### src/rtl/branch_resolve_unit.sv
// Branch resolution: decodes control transfers, checks the front-end prediction,
// issues a held redirect with a one-cycle flush and pulses BTB updates.
// Optional performance counters are enabled by defining BRU_PERF_CNT_EN.
module branch_resolve_unit #(
    parameter int XLEN  = 32,
    parameter int CNT_W = 32
) (
    input  logic            clk,
    input  logic            rst,
    input  logic            in_valid,
    input  logic [XLEN-1:0] pc,
    input  logic [XLEN-1:0] immediate,
    input  logic [XLEN-1:0] op1,
    input  logic [6:0]      opcode,
    input  logic [2:0]      func3,
    input  logic            lt_flag,
    input  logic            ltu_flag,
    input  logic            zero_flag,
    input  logic            predicted_taken,
    input  logic [XLEN-1:0] predicted_target,
    output logic            in_ready,
    output logic            redirect_valid,
    output logic [XLEN-1:0] redirect_pc,
    input  logic            redirect_ready,
    output logic            flush,
`ifdef BRU_PERF_CNT_EN
    output logic [CNT_W-1:0] branch_count,
    output logic [CNT_W-1:0] mispredict_count,
`endif
    output logic            btb_update_valid,
    output logic [XLEN-1:0] btb_update_pc,
    output logic [XLEN-1:0] btb_update_target,
    output logic            btb_update_taken
);

    typedef enum logic [0:0] {IDLE = 1'b0, PEND = 1'b1} state_t;

    state_t          state_r, state_next_s;
    logic            is_jal_s, is_jalr_s, is_branch_s, is_ctrl_s;
    logic            br_cond_s, actual_taken_s, mispredict_s;
    logic            accept_s, btb_fire_s;
    logic [XLEN-1:0] sum_s, target_s, fallthrough_s;
    logic            flush_r, btb_valid_r, btb_taken_r;
    logic [XLEN-1:0] redirect_pc_r, btb_pc_r, btb_target_r;

    assign is_jal_s    = (opcode == 7'b1101111);
    assign is_jalr_s   = (opcode == 7'b1100111);
    assign is_branch_s = (opcode == 7'b1100011);
    assign is_ctrl_s   = is_jal_s | is_jalr_s | is_branch_s;

    // Branch condition selected by func3
    always_comb begin
        br_cond_s = 1'b0;
        case (func3)
            3'b000:  br_cond_s = zero_flag;
            3'b001:  br_cond_s = ~zero_flag;
            3'b100:  br_cond_s = lt_flag;
            3'b101:  br_cond_s = ~lt_flag;
            3'b110:  br_cond_s = ltu_flag;
            3'b111:  br_cond_s = ~ltu_flag;
            default: br_cond_s = 1'b0;
        endcase
    end

    assign actual_taken_s = is_jal_s | is_jalr_s | (is_branch_s & br_cond_s);
    assign sum_s          = (is_jalr_s ? op1 : pc) + immediate;
    assign target_s       = is_jalr_s ? {sum_s[XLEN-1:1], 1'b0} : sum_s;
    assign fallthrough_s  = pc + XLEN'(4);
    assign mispredict_s   = (actual_taken_s != predicted_taken) ||
                            (actual_taken_s && predicted_taken && (target_s != predicted_target));

    assign in_ready   = ~redirect_valid;
    assign accept_s   = in_valid & in_ready;
    // Non-control instructions predicted taken still update the BTB to clear the false hit
    assign btb_fire_s = accept_s & (is_ctrl_s | predicted_taken);

    // Next-state logic for the redirect handshake
    always_comb begin
        state_next_s = state_r;
        case (state_r)
            IDLE: begin
                if (accept_s && mispredict_s) begin
                    state_next_s = PEND;
                end else begin
                    state_next_s = IDLE;
                end
            end
            PEND: begin
                if (redirect_ready) begin
                    state_next_s = IDLE;
                end else begin
                    state_next_s = PEND;
                end
            end
            default: state_next_s = IDLE;
        endcase
    end

    // State, redirect, flush and BTB update registers
    always_ff @(posedge clk) begin
        if (rst) begin
            state_r       <= IDLE;
            flush_r       <= 1'b0;
            redirect_pc_r <= '0;
            btb_valid_r   <= 1'b0;
            btb_pc_r      <= '0;
            btb_target_r  <= '0;
            btb_taken_r   <= 1'b0;
        end else begin
            state_r     <= state_next_s;
            flush_r     <= accept_s & mispredict_s;
            btb_valid_r <= btb_fire_s;
            if (accept_s && mispredict_s) begin
                redirect_pc_r <= actual_taken_s ? target_s : fallthrough_s;
            end
            if (btb_fire_s) begin
                btb_pc_r     <= pc;
                btb_target_r <= target_s;
                btb_taken_r  <= actual_taken_s;
            end
        end
    end

    assign redirect_valid    = (state_r == PEND);
    assign redirect_pc       = redirect_pc_r;
    assign flush             = flush_r;
    assign btb_update_valid  = btb_valid_r;
    assign btb_update_pc     = btb_pc_r;
    assign btb_update_target = btb_target_r;
    assign btb_update_taken  = btb_taken_r;

`ifdef BRU_PERF_CNT_EN
    logic [CNT_W-1:0] branch_cnt_r, mispredict_cnt_r;

    // Wrapping performance counters
    always_ff @(posedge clk) begin
        if (rst) begin
            branch_cnt_r     <= '0;
            mispredict_cnt_r <= '0;
        end else begin
            if (accept_s && is_ctrl_s) begin
                branch_cnt_r <= branch_cnt_r + CNT_W'(1);
            end
            if (accept_s && mispredict_s) begin
                mispredict_cnt_r <= mispredict_cnt_r + CNT_W'(1);
            end
        end
    end

    assign branch_count     = branch_cnt_r;
    assign mispredict_count = mispredict_cnt_r;
`endif

endmodule

### config.mk
export PLATFORM = asap7
export DESIGN_NAME = branch_resolve_unit
export DESIGN_NICKNAME = d
export VERILOG_FILES = /design/src/rtl/branch_resolve_unit.sv
export SDC_FILE = /design/constraint.sdc
export NUM_CORES = 1
export LEC_CHECK = 0
export BUFFER_PORTS_ARGS = -buffer_cell BUFx2_ASAP7_75t_R
export CAP_MARGIN = 10
export CORE_MARGIN = 1
export CORE_UTILIZATION = 50
export CORNER = BC
export DETAILED_ROUTE_END_ITERATION = 8
export GPL_TIMING_DRIVEN = 0
export MAX_ROUTING_LAYER = M5
export PLACE_DENSITY_LB_ADDON = 0.08
export SLEW_MARGIN = 10
export SYNTH_ARGS = -nofsm -noshare
export SYNTH_HDL_FRONTEND = slang
export SYNTH_SLANG_ARGS = --single-unit
### constraint.sdc
# times in ps, capacitances in fF
create_clock -name clk -period 726 [get_ports clk]
set_input_delay 72.6 -clock clk [delete_from_list [all_inputs] [get_ports clk]]
set_output_delay 72.6 -clock clk [all_outputs]
set_load 0.5 [all_outputs]
==> results of run 1 <==
## final timing paths
path | start | end | slack [ps]
worst max register to register | redirect_valid | redirect_pc[21] | 528
worst min register to register | redirect_pc[5] | redirect_pc[5] | 41
worst min-delay path | redirect_ready | redirect_valid | 39
worst max-delay path | opcode[4] | redirect_pc[29] | 149
## Yosys cell counts, types with 2 or more instances
master	count
OR5x1	7
OA31x2	3
AO221x1	14
OA21x2	43
AO21x1	169
AND5x1	12
OAI21x1	24
OR2x2	47
OR3x1	52
BUFx6f	5
AND2x2	79
NAND3x1	5
AO211x2	2
XOR2x2	39
AOI211x1	39
DFFHQNx1	100
AND5x2	2
MAJx2	3
OR4x1	37
NAND2x1	115
NOR2x1	38
AO22x1	2
AND3x1	56
OA211x2	103
NOR3x1	8
BUFx2	77
AOI221x1	6
AO31x2	2
XNOR2x2	49
BUFx3	9
AND4x1	51
INVx1	132
AO32x1	18
AOI21x1	15
## metal layers
layer  share of wire  GRT usage
M6                 0          -
M4              0.11     0.0268
M5             0.034     0.0360
M2              0.36      0.351
M3              0.49      0.325
M7                 0          -
## through the flow
stage / total power, mW / cells / hold slack (ps) / instance area (µm²)
after CTS: 0.734 / 1756 / 38.4 / 179
after global placement: 0.592 / 1740 / 40.3 / 177
after floorplan: 0.506 / 1376 / 39.0 / 156
final: 0.738 / 1756 / 38.9 / 179
after global routing: 0.753 / 1756 / 37.6 / 179
after detailed placement: 0.593 / 1740 / 40.3 / 177
## report_power, final
| part | total [mW] | internal [mW] | switching (mW) |
|---|---|---|---|
| clock network | 0.148 | 0.0756 | 0.0729 |
| logic | 0.355 | 0.174 | 0.182 |
| registers | 0.234 | 0.228 | 0.00629 |
## kinds of logic after synthesis
logic type / after synthesis
buf+inv: 225
fa+ha+maj: 4
xor+xnor: 90
simple gates: 512
flops: 100
compound gates: 445
## registers in the layout, indices dropped and copies added (netlist names)
register	cells
btb_update_pc	32
btb_update_target	32
redirect_pc	32
btb_update_taken	1
btb_update_valid	1
flush	1
redirect_valid	1
## cells in the final DEF, fill, tap and decap left out, types with 2 or more instances in the layout
cell / instances
AOI21x1: 15
NOR2x1: 38
OAI21x1: 24
OA21x2: 43
BUFx6f: 5
BUFx4: 9
AND5x1: 12
OA31x2: 3
OR4x1: 37
AND4x1: 51
BUFx4f: 3
AND2x2: 79
AO32x1: 18
OR5x1: 7
AND3x1: 56
XNOR2x2: 49
BUFx3: 9
OR2x2: 47
AO211x2: 2
BUFx2: 312
AO21x1: 169
OR3x1: 52
AO31x2: 2
XOR2x2: 39
AOI221x1: 6
BUFx12: 2
AOI211x1: 39
NOR3x1: 8
NAND2x1: 115
DFFHQNx1: 100
AO22x1: 2
OA211x2: 103
NAND3x1: 5
AO221x1: 14
MAJx2: 3
INVx1: 132
AND5x2: 2
## area by class of cell
| cell class | count | area share |
|---|---|---|
| multi-input combinational | 1051 | 0.635 |
| sequential | 100 | 0.163 |
| timing repair buffer | 234 | 0.0953 |
| buffer | 92 | 0.0405 |
| inverter | 133 | 0.0326 |
| tap | 130 | 0.0212 |
| clock buffer | 15 | 0.0119 |
| clock inverter | 1 | 0.000407 |
## critical path, stage by stage
cell and delay (ps):
BUFx2 12, INVx1 7, AND5x2 28, BUFx3 23, BUFx2 28, BUFx2 30, AND3x1 20, AO21x1 13
NAND2x1 9, FAx1 23, INVx1 9, AO32x1 23, MAJx2 24, OAI21x1 24, AND3x1 28, OR2x2 17
BUFx3 18, AO21x1 16, XNOR2x2 31, XNOR2x2 30, NOR3x1 41, AO21x2 40, BUFx6f 20, AOI211x1 11
==> metrics.md, run 1 <==
| Metric | Value |
|---|---|
| # IOs | `247` |
| Leading area contributor after synthesis | `DFFHQNx1` |
| Clk Latency, worst-skew pair | `51 ps` |
| Dpl hpwl | `4200 µm` |
| Fmax | `1730 MHz` |
| Critical Path RT | `762 ps` |
| Port Buffers | `234` |
| TritonCTS Buffers | `9` |
| Full die area | `387 µm²` |
| Via count | `14585` |
| Final hold violations | `0` |
| #FFs+latches synth | `100` |
| WHS Path Cells | `3` |
| Synth cell types | `47` |
| Post-layout util | `0.580` |
| Area contributors post-synth | `DFFHQNx1 (19%), AO21x1 (9.5%), OA211x2 (7.7%), NAND2x1 (6.4%), XNOR2x2 (5.0%)` |
| Leakage power | `117 nW` |
| Synth top area share | `0.187` |
| Area grow syn2layout | `14.8%` |
| Xor/xnor cell area share of the yosys netlist | `0.0927` |
| DR WL/cell | `2.89 µm` |
| First DRT Iteration DRCs | `434` |
| Final setup fails | `0` |
| Tmin final | `577 ps` |
| Final Net Count | `1768` |
| M3 WL | `2500 µm` |
| DRC | `0` |
| Post-Syn Nets | `1523` |
| Syn. warnings | `1` |
| CTS sink count | `100` |
| Drt pass-1 iters | `4` |
| Largest family of logic cells by synthesized area | `compound AO/OA/AOI/OAI gates` |
| Storage element area | `29.2 µm²` |
| Largest net degree at the start of global routing | `16` |
| RSZ-0062 raised after global routing | `false` |
| GRT Resource Usage Total | `0.199` |
| CTS tree | `done` |
| Clk slew on worst S/H paths | `23 ps` |
| Clock Tree Root | `BUFx4` |
| Die Y | `19.7 µm` |
| Top FF cell, synth | `DFFHQNx1` |
| R2R depth | `6` |
| Data arrival time of the worst path | `613 ps` |
| Ratio of cells with drive above 1 in the final layout | `0.443` |
| Total detailed-routing wirelength | `5080 µm` |
| Setup WS pre-CTS | `109 ps` |
| Post_cts resized | `0` |
| Fillers | `1859` |
| Synthesized area | `156 µm²` |
| Avg Inst Size Synth | `0.113 µm²` |
| Layout Skew | `4.22 ps` |
| Std-Cell Rows | `65` |
| HP Class | `in2reg` |
| Register area share after synthesis | `0.187` |
| M4 WL | `574 µm` |
| Vias/cell | `8.31` |
| Setup Fix Bufs, Post-CTS | `0` |
| Post-Syn Instances | `1376` |
| Max_slew headroom | `0.741` |
| Async S/R FF share, synth | `0` |
| H-tree Lvls | `3` |
| Area of the multi-input gates | `114 µm²` |
| MaxCap Viol Count | `0` |
| CP max FO | `10` |
| PwrDens | `4120 nW/µm²` |
| Adder-cell share of the synthesized area | `0.00383` |
| Starting Density | `0.505` |
| Crit Path Class | `in2reg` |
| Post-synthesis compound-gate area fraction | `0.324` |
| First-pass GRT wire length | `7270 µm` |
| Diodes inserted | `0` |
| GRT overflow | `0` |
| Worst Setup End Kind | `flop` |
| Sum Neg Setup Slack | `0 ps` |
| Die Wd | `19.7 µm` |
| Worst setup SP type | `primary input` |
| Routed Antenna Nets | `0` |
| Max-slew violations | `0` |
| Simple-Gate Fraction of Synth Area | `0.309` |
| CTS Hold Bufs | `0` |
| Max Root-Sink Buffers | `2` |
| Status | `completed` |
| Peak supply drop | `1.62 mV` |
| WL M2 | `1830 µm` |
| Placer Congestion | `0.719` |
| Vias in the first global route | `12811` |
| Slack of the critical path | `149 ps` |
| Slew @ Worst Pin | `82.9 ps` |
| Core area | `309 µm²` |
| Fin crit share | `0.795` |
(Power assumes the default switching activity.)
==> run 2: changes to the inputs <==
- clock period: 726 -> 540 ps (I/O delays scaled with it)
==> run 2 against run 1 <==
- global-route usage hardly changed
- die area unchanged
- register-to-register slack lost 180 ps
- clock-buffer cell count did not move
- sequential power rose by 35%
- combinational power grew 35%
- critical path depth is 1 lower
- cell area hardly changed
- worst setup slack lost 140 ps
- hold slack got worse by 18 ps
- non-clock buffer count shrank 1
- critical endpoint is now redirect_pc[23]
==> metrics.md, run 2 (synthesis gave the netlist of run 1 again) <==
| Metric | Value |
|---|---|
| Status | `completed (unchanged)` |
| Routed Antenna Nets | `0 (unchanged)` |
| Max_slew headroom | `0.757 (was 0.741)` |
| Via count | `14465 (was 14585)` |
| Placer Congestion | `0.719 (unchanged)` |
| Crit Path Class | `in2reg (unchanged)` |
| Clock Tree Root | `BUFx4 (unchanged)` |
| RSZ-0062 raised after global routing | `false (unchanged)` |
| WL M2 | `1820 µm (was 1830 µm)` |
| M4 WL | `581 µm (was 574 µm)` |
| Area of the multi-input gates | `114 µm² (about the same)` |
| Storage element area | `29.2 µm² (unchanged)` |
| Peak supply drop | `2.18 mV (was 1.62 mV)` |
| Starting Density | `0.505 (unchanged)` |
| Final Net Count | `1767 (was 1768)` |
| CP top delay family | `simple AND/OR/NAND/NOR gates (was buffers and inverters)` |
| Core area | `309 µm² (unchanged)` |
| CP bufs+invs | `7 (was 8)` |
| Fillers | `1857 (was 1859)` |
| CTS sink count | `100 (unchanged)` |
| Critical Path RT | `576 ps (was 762 ps)` |
| Post_cts resized | `1 (was 0)` |
| Worst Setup End Kind | `flop (unchanged)` |
| H-tree Lvls | `3 (unchanged)` |
| Commonest non-fill, non-tap cell in the layout | `BUFx2 (unchanged)` |
| Fmax | `1890 MHz` |
| First DRT Iteration DRCs | `432 (was 434)` |
| R2r endpoint | `redirect_pc[21] (unchanged)` |
| Setup Fix Bufs, Post-CTS | `0 (unchanged)` |
| Max Root-Sink Buffers | `2 (unchanged)` |
| Most frequent cells in the layout | `BUFx2 (311), AO21x1 (169), INVx1 (132) (was BUFx2 (312), AO21x1 (169), INVx1 (132))` |
| Tmin final | `529 ps` |
| # IOs | `247 (unchanged)` |
| CP startpoint | `opcode[4] (unchanged)` |
| Vias/cell | `8.24 (was 8.31)` |
| TritonCTS Buffers | `9 (unchanged)` |
| Layout Skew | `3.92 ps (was 4.22 ps)` |
| GRT Resource Usage Total | `0.199 (about the same)` |
| CTS Hold Bufs | `0 (unchanged)` |
| Final setup fails | `0 (unchanged)` |
| Critical-path top delay cell | `BUFx2 (was NOR3x1)` |
| Clk slew on worst S/H paths | `23 ps (about the same)` |
| CP max FO | `19 (was 10)` |
| Clk Latency, worst-skew pair | `50 ps (was 51 ps)` |
| Ratio of cells with drive above 1 in the final layout | `0.444 (was 0.443)` |
| Die Wd | `19.7 µm (unchanged)` |
| First-pass GRT wire length | `7270 µm (about the same)` |
| Total Power | `0.994 mW (was 0.738 mW)` |
| Die Y | `19.7 µm (unchanged)` |
| Final hold violations | `0 (unchanged)` |
| R2R depth | `6 (unchanged)` |
| PwrDens | `5550 nW/µm² (was 4120 nW/µm²)` |
| GRT overflow | `0 (unchanged)` |
| Worst Min Path Start | `redirect_ready (unchanged)` |
| HP Class | `in2reg (unchanged)` |
| Crit path capture | `redirect_pc[23] (was redirect_pc[29])` |
| Slack of the critical path | `10.6 ps (was 149 ps)` |
| MaxCap Viol Count | `0 (unchanged)` |
| Reg-to-reg critical path startpoint | `redirect_valid (unchanged)` |
| Slew @ Worst Pin | `77.8 ps (was 82.9 ps)` |
| Dpl hpwl | `4200 µm (unchanged)` |
| Total detailed-routing wirelength | `5080 µm (about the same)` |
| Setup WS pre-CTS | `-58.1 ps (was 109 ps)` |
| Crit-path cells | `BUFx2 > INVx1 > AND5x2 > BUFx3 > BUFx2 > AND3x1 > AO21x1 > NAND2x1 > FAx1 > INVx1 > AO32x1 > MAJx2 > OAI21x1 > OA21x2 > XOR2x2 > XNOR2x2 > AND5x1 > AND5x1 > AND5x2 > BUFx6f > BUFx4f > AOI211x1 > AOI211x1 (was BUFx2 > INVx1 > AND5x2 > BUFx3 > BUFx2 > BUFx2 > AND3x1 > AO21x1 > NAND2x1 > FAx1 > INVx1 > AO32x1 > MAJx2 > OAI21x1 > AND3x1 > OR2x2 > BUFx3 > AO21x1 > XNOR2x2 > XNOR2x2 > NOR3x1 > AO21x2 > BUFx6f > AOI211x1)` |
| Data arrival time of the worst path | `565 ps (was 613 ps)` |
| Drt pass-1 iters | `6 (was 4)` |
| M3 WL | `2510 µm (was 2500 µm)` |
| Largest net degree at the start of global routing | `16 (unchanged)` |
| Vias in the first global route | `12814 (was 12811)` |
| R2R setup slack | `343 ps (was 528 ps)` |
| DRC | `0 (unchanged)` |
| Max-slew violations | `0 (unchanged)` |
| DR WL/cell | `2.90 µm (was 2.89 µm)` |
| Fin crit share | `0.980` |
| Leakage power | `117 nW (about the same)` |
| Total stage count of the critical path | `23 (was 24)` |
| Std-Cell Rows | `65 (unchanged)` |
| Diodes inserted | `0 (unchanged)` |
| Top layer in use | `M5 (unchanged)` |
| Area grow syn2layout | `14.9% (was 14.8%)` |
| Port Buffers | `234 (unchanged)` |
| Slowest stage delay, CP | `38 ps (was 41 ps)` |
| Worst setup SP type | `primary input (unchanged)` |
| Full die area | `387 µm² (unchanged)` |
| CTS tree | `done (unchanged)` |
[run 2: cell types whose count changed in the layout (fill, tap and decap cells not counted)]
cell / previous run / this run
BUFx2: 312 / 311
NAND2x1: 115 / 114
NAND2x2: 1 / 2
NOR3x1: 8 / 7
NOR3x2: 0 / 1
[run 2: final cells by class]
class                      instances  share of cell area
multi-input combinational       1051               0.636
sequential                       100               0.163
timing repair buffer             234              0.0952
buffer                            91              0.0400
inverter                         133              0.0326
tap                              130              0.0212
clock buffer                      15              0.0119
clock inverter                     1            0.000407
[run 2: where the power goes]
part | internal [mW] | switching, mW | total, mW
sequential | 0.306 | 0.00845 | 0.315
clock | 0.102 | 0.0982 | 0.200
combinational | 0.234 | 0.246 | 0.479
total | 0.641 | 0.352 | 0.994
[run 2: per-stage QoR]
| stage | area [µm²] | util | setup TNS [ps] | instances | hold slack, ps |
|---|---|---|---|---|---|
| after floorplan | 156 | - | 0 | 1376 | 39.0 |
| after global placement | 177 | 0.572 | -1694 | 1740 | 40.3 |
| after detailed placement | 177 | 0.572 | -1732 | 1740 | 40.3 |
| after CTS | 179 | 0.580 | 0 | 1756 | 19.8 |
| after global routing | 179 | 0.580 | 0 | 1755 | 19.0 |
| final | 179 | 0.580 | 0 | 1755 | 21.0 |
[run 2: worst reg2reg max path: cells and delay by family, from the launching register on]
| kind | cells | stage delay (ps) |
|---|---|---|
| DFF | 1 | 43 |
| and+or+nand+nor | 3 | 73 |
| AOI/OAI and AO/OA | 3 | 83 |
[run 2: layer usage]
layer / global-route usage / vias to the layer above
M6: - / 0
M5: 0.0360 / 0
M7: - / -
M3: 0.325 / 1147
M1: - / 5435
M4: 0.0259 / 161
M2: 0.352 / 7722
[run 2: worst min-delay path by stage]
stage	end	slack [ps]	cells after the start
2_1_floorplan	redirect_pc[14]	39	1
3_3_place_gp	redirect_pc[25]	40	1
3_5_place_dp	redirect_pc[30]	40	1
4_1_cts	redirect_valid	20	3
5_1_grt	redirect_valid	19	3
6_report	redirect_valid	21	3
==> run 3: changes to the inputs <==
- ABC_CLOCK_PERIOD_IN_PS: default -> 540
- CTS_CLUSTER_DIAMETER: default -> 40
- MAX_ROUTING_LAYER: M5 -> default
==> run 3 against run 2 <==
- sequential share of layout area stayed put
- highest routed layer unchanged
- largest cell class unchanged
- first-iteration DRC count is 6.9% lower
- via count is 1.3% higher
- critical path type unchanged
- clock-buffer cell count stayed put
==> metrics.md, run 3 (synthesis gave the netlist of run 1 again) <==
| Metric | Value |
|---|---|
| Leakage power | `117 nW (unchanged)` |
| Slew @ Worst Pin | `74.0 ps (was 77.8 ps)` |
| Setup WS pre-CTS | `-57.9 ps (was -58.1 ps)` |
| Largest net degree at the start of global routing | `16 (unchanged)` |
| Die Wd | `19.7 µm (unchanged)` |
| GRT Resource Usage Total | `0.153 (was 0.199)` |
| Ratio of cells with drive above 1 in the final layout | `0.444 (unchanged)` |
| Hold slack | `20.5 ps (was 21.0 ps)` |
| Final Net Count | `1767 (unchanged)` |
| Clock Tree Root | `BUFx4 (unchanged)` |
| Status | `completed (unchanged)` |
| DR WL/cell | `2.90 µm (about the same)` |
| Crit-path cells | `BUFx2 > INVx1 > AND5x2 > BUFx3 > BUFx2 > AND3x1 > AO21x1 > NAND2x1 > FAx1 > XNOR2x2 > AND4x1 > AND5x1 > AND5x1 > AND5x1 > AND5x1 > AND5x2 > BUFx6f > BUFx4f > AOI211x1 > AOI211x1 (was BUFx2 > INVx1 > AND5x2 > BUFx3 > BUFx2 > AND3x1 > AO21x1 > NAND2x1 > FAx1 > INVx1 > AO32x1 > MAJx2 > OAI21x1 > OA21x2 > XOR2x2 > XNOR2x2 > AND5x1 > AND5x1 > AND5x2 > BUFx6f > BUFx4f > AOI211x1 > AOI211x1)` |
| Commonest non-fill, non-tap cell in the layout | `BUFx2 (unchanged)` |
| PwrDens | `5550 nW/µm² (about the same)` |
| Peak supply drop | `2.18 mV (about the same)` |
| HP Class | `in2reg (unchanged)` |
| Worst Setup End Kind | `flop (unchanged)` |
| Vias in the first global route | `12807 (was 12814)` |
| CTS sink count | `100 (unchanged)` |
| TritonCTS Buffers | `9 (unchanged)` |
| Placer Congestion | `0.634 (was 0.719)` |
| Drt pass-1 iters | `7 (was 6)` |
| Core area | `309 µm² (unchanged)` |
| Total Power | `0.995 mW (was 0.994 mW)` |
| Worst setup SP type | `primary input (unchanged)` |
| R2R depth | `6 (unchanged)` |
| Tmin final | `527 ps (was 529 ps)` |
| Fin crit share | `0.975 (was 0.980)` |
| Reg-to-reg critical path startpoint | `redirect_valid (unchanged)` |
| R2r endpoint | `redirect_pc[21] (unchanged)` |
| First-pass GRT wire length | `7270 µm (about the same)` |
| R2R setup slack | `341 ps (was 343 ps)` |
| Clk slew on worst S/H paths | `23 ps (about the same)` |
| Slack of the critical path | `13.3 ps (was 10.6 ps)` |
| Sum Neg Setup Slack | `0 ps (unchanged)` |
| CTS tree | `done (unchanged)` |
| Dpl hpwl | `4200 µm (unchanged)` |
| Slowest stage delay, CP | `61 ps (was 38 ps)` |
| Most frequent CP cell | `AND5x1` |
| CP startpoint | `opcode[4] (unchanged)` |
| Fillers | `1857 (unchanged)` |
| GRT overflow | `0 (unchanged)` |
| Area of the multi-input gates | `114 µm² (unchanged)` |
| Layout Skew | `4.25 ps (was 3.92 ps)` |
| Max Root-Sink Buffers | `2 (unchanged)` |
| Max-slew violations | `0 (unchanged)` |
| # IOs | `247 (unchanged)` |
| Critical Path RT | `576 ps (about the same)` |
| Routed Antenna Nets | `0 (unchanged)` |
| RSZ-0062 raised after global routing | `false (unchanged)` |
| Vias/cell | `8.35 (was 8.24)` |
| Starting Density | `0.505 (unchanged)` |
| Via count | `14650 (was 14465)` |
| Std-Cell Rows | `65 (unchanged)` |
| Final hold violations | `0 (unchanged)` |
| Die Y | `19.7 µm (unchanged)` |
| DRC | `0 (unchanged)` |
| Crit Path Class | `in2reg (unchanged)` |
| Area grow syn2layout | `14.9% (unchanged)` |
| CTS Hold Bufs | `0 (unchanged)` |
| MaxCap Viol Count | `0 (unchanged)` |
| Full die area | `387 µm² (unchanged)` |
| Data arrival time of the worst path | `563 ps (was 565 ps)` |
| Fmax | `1900 MHz (was 1890 MHz)` |
| H-tree Lvls | `3 (unchanged)` |
| First DRT Iteration DRCs | `402 (was 432)` |
| Diodes inserted | `0 (unchanged)` |
| Final setup fails | `0 (unchanged)` |
| Critical-path top delay cell | `FAx1 (was BUFx2)` |
| Storage element area | `29.2 µm² (unchanged)` |
| Most frequent cells in the layout | `BUFx2 (311), AO21x1 (169), INVx1 (132) (unchanged)` |
| CP max FO | `19 (unchanged)` |
| Total detailed-routing wirelength | `5090 µm (was 5080 µm)` |
| Max_slew headroom | `0.769 (was 0.757)` |
| Port Buffers | `234 (unchanged)` |
| Crit path capture | `redirect_pc[23] (unchanged)` |
| Clk Latency, worst-skew pair | `51 ps (was 50 ps)` |
## run 3: cell counts in the layout (fill, tap and decap cells not counted)
No cell type changed its count.
## run 3: timing repair
action | CTS | global route
gates resized for setup | 1 | 1
endpoints found under the setup margin | 20 | 24
cloned | 0 | 0
setup buffers | 0 | 0
## run 3: through the flow
step	instances	area, µm²	utilization
floorplan	1376	156	-
global placement	1740	177	0.572
detailed placement	1740	177	0.572
CTS	1756	179	0.580
global route	1755	179	0.580
finish	1755	179	0.580
## run 3: area by class of cell
| type | count | share of cell area |
|---|---|---|
| multi-input cells | 1051 | 0.636 |
| repair buffers | 234 | 0.0952 |
| inverters | 133 | 0.0326 |
| plain buffers | 91 | 0.0400 |
| clock buffers | 15 | 0.0119 |
| well taps | 130 | 0.0212 |
| flip-flops and latches | 100 | 0.163 |
| clock inverters | 1 | 0.000407 |
## run 3: worst min path at each step
stage | from | to | slack, ps | depth (start not counted)
after detailed placement | redirect_pc[30] | redirect_pc[30] | 40 | 1
after floorplan | redirect_pc[14] | redirect_pc[14] | 39 | 1
after global routing | redirect_ready | redirect_valid | 19 | 3
after global placement | redirect_pc[25] | redirect_pc[25] | 40 | 1
after CTS | redirect_ready | redirect_valid | 20 | 3
final | redirect_ready | redirect_valid | 20 | 3
## run 3: critical path: cells and delay by family
family / cells / cell delay, ps
xor+xnor: 1 / 29
compound gates: 3 / 44
buf+inv: 6 / 119
simple gates: 9 / 244
fa+ha+maj: 1 / 61
## run 3: power by group
part           internal [mW]  leakage [nW]  switching [mW]  total, mW
Combinational          0.234          98.5           0.245      0.479
Sequential             0.306          16.2         0.00843      0.315
Clock                  0.102          1.86          0.0992      0.201
## run 3: routing by layer
layer	GRT usage	routed length, µm
M3	0.326	2510
M2	0.344	1770
M5	0.0357	172
M4	0.0340	636
M6	0	0
M7	0	0
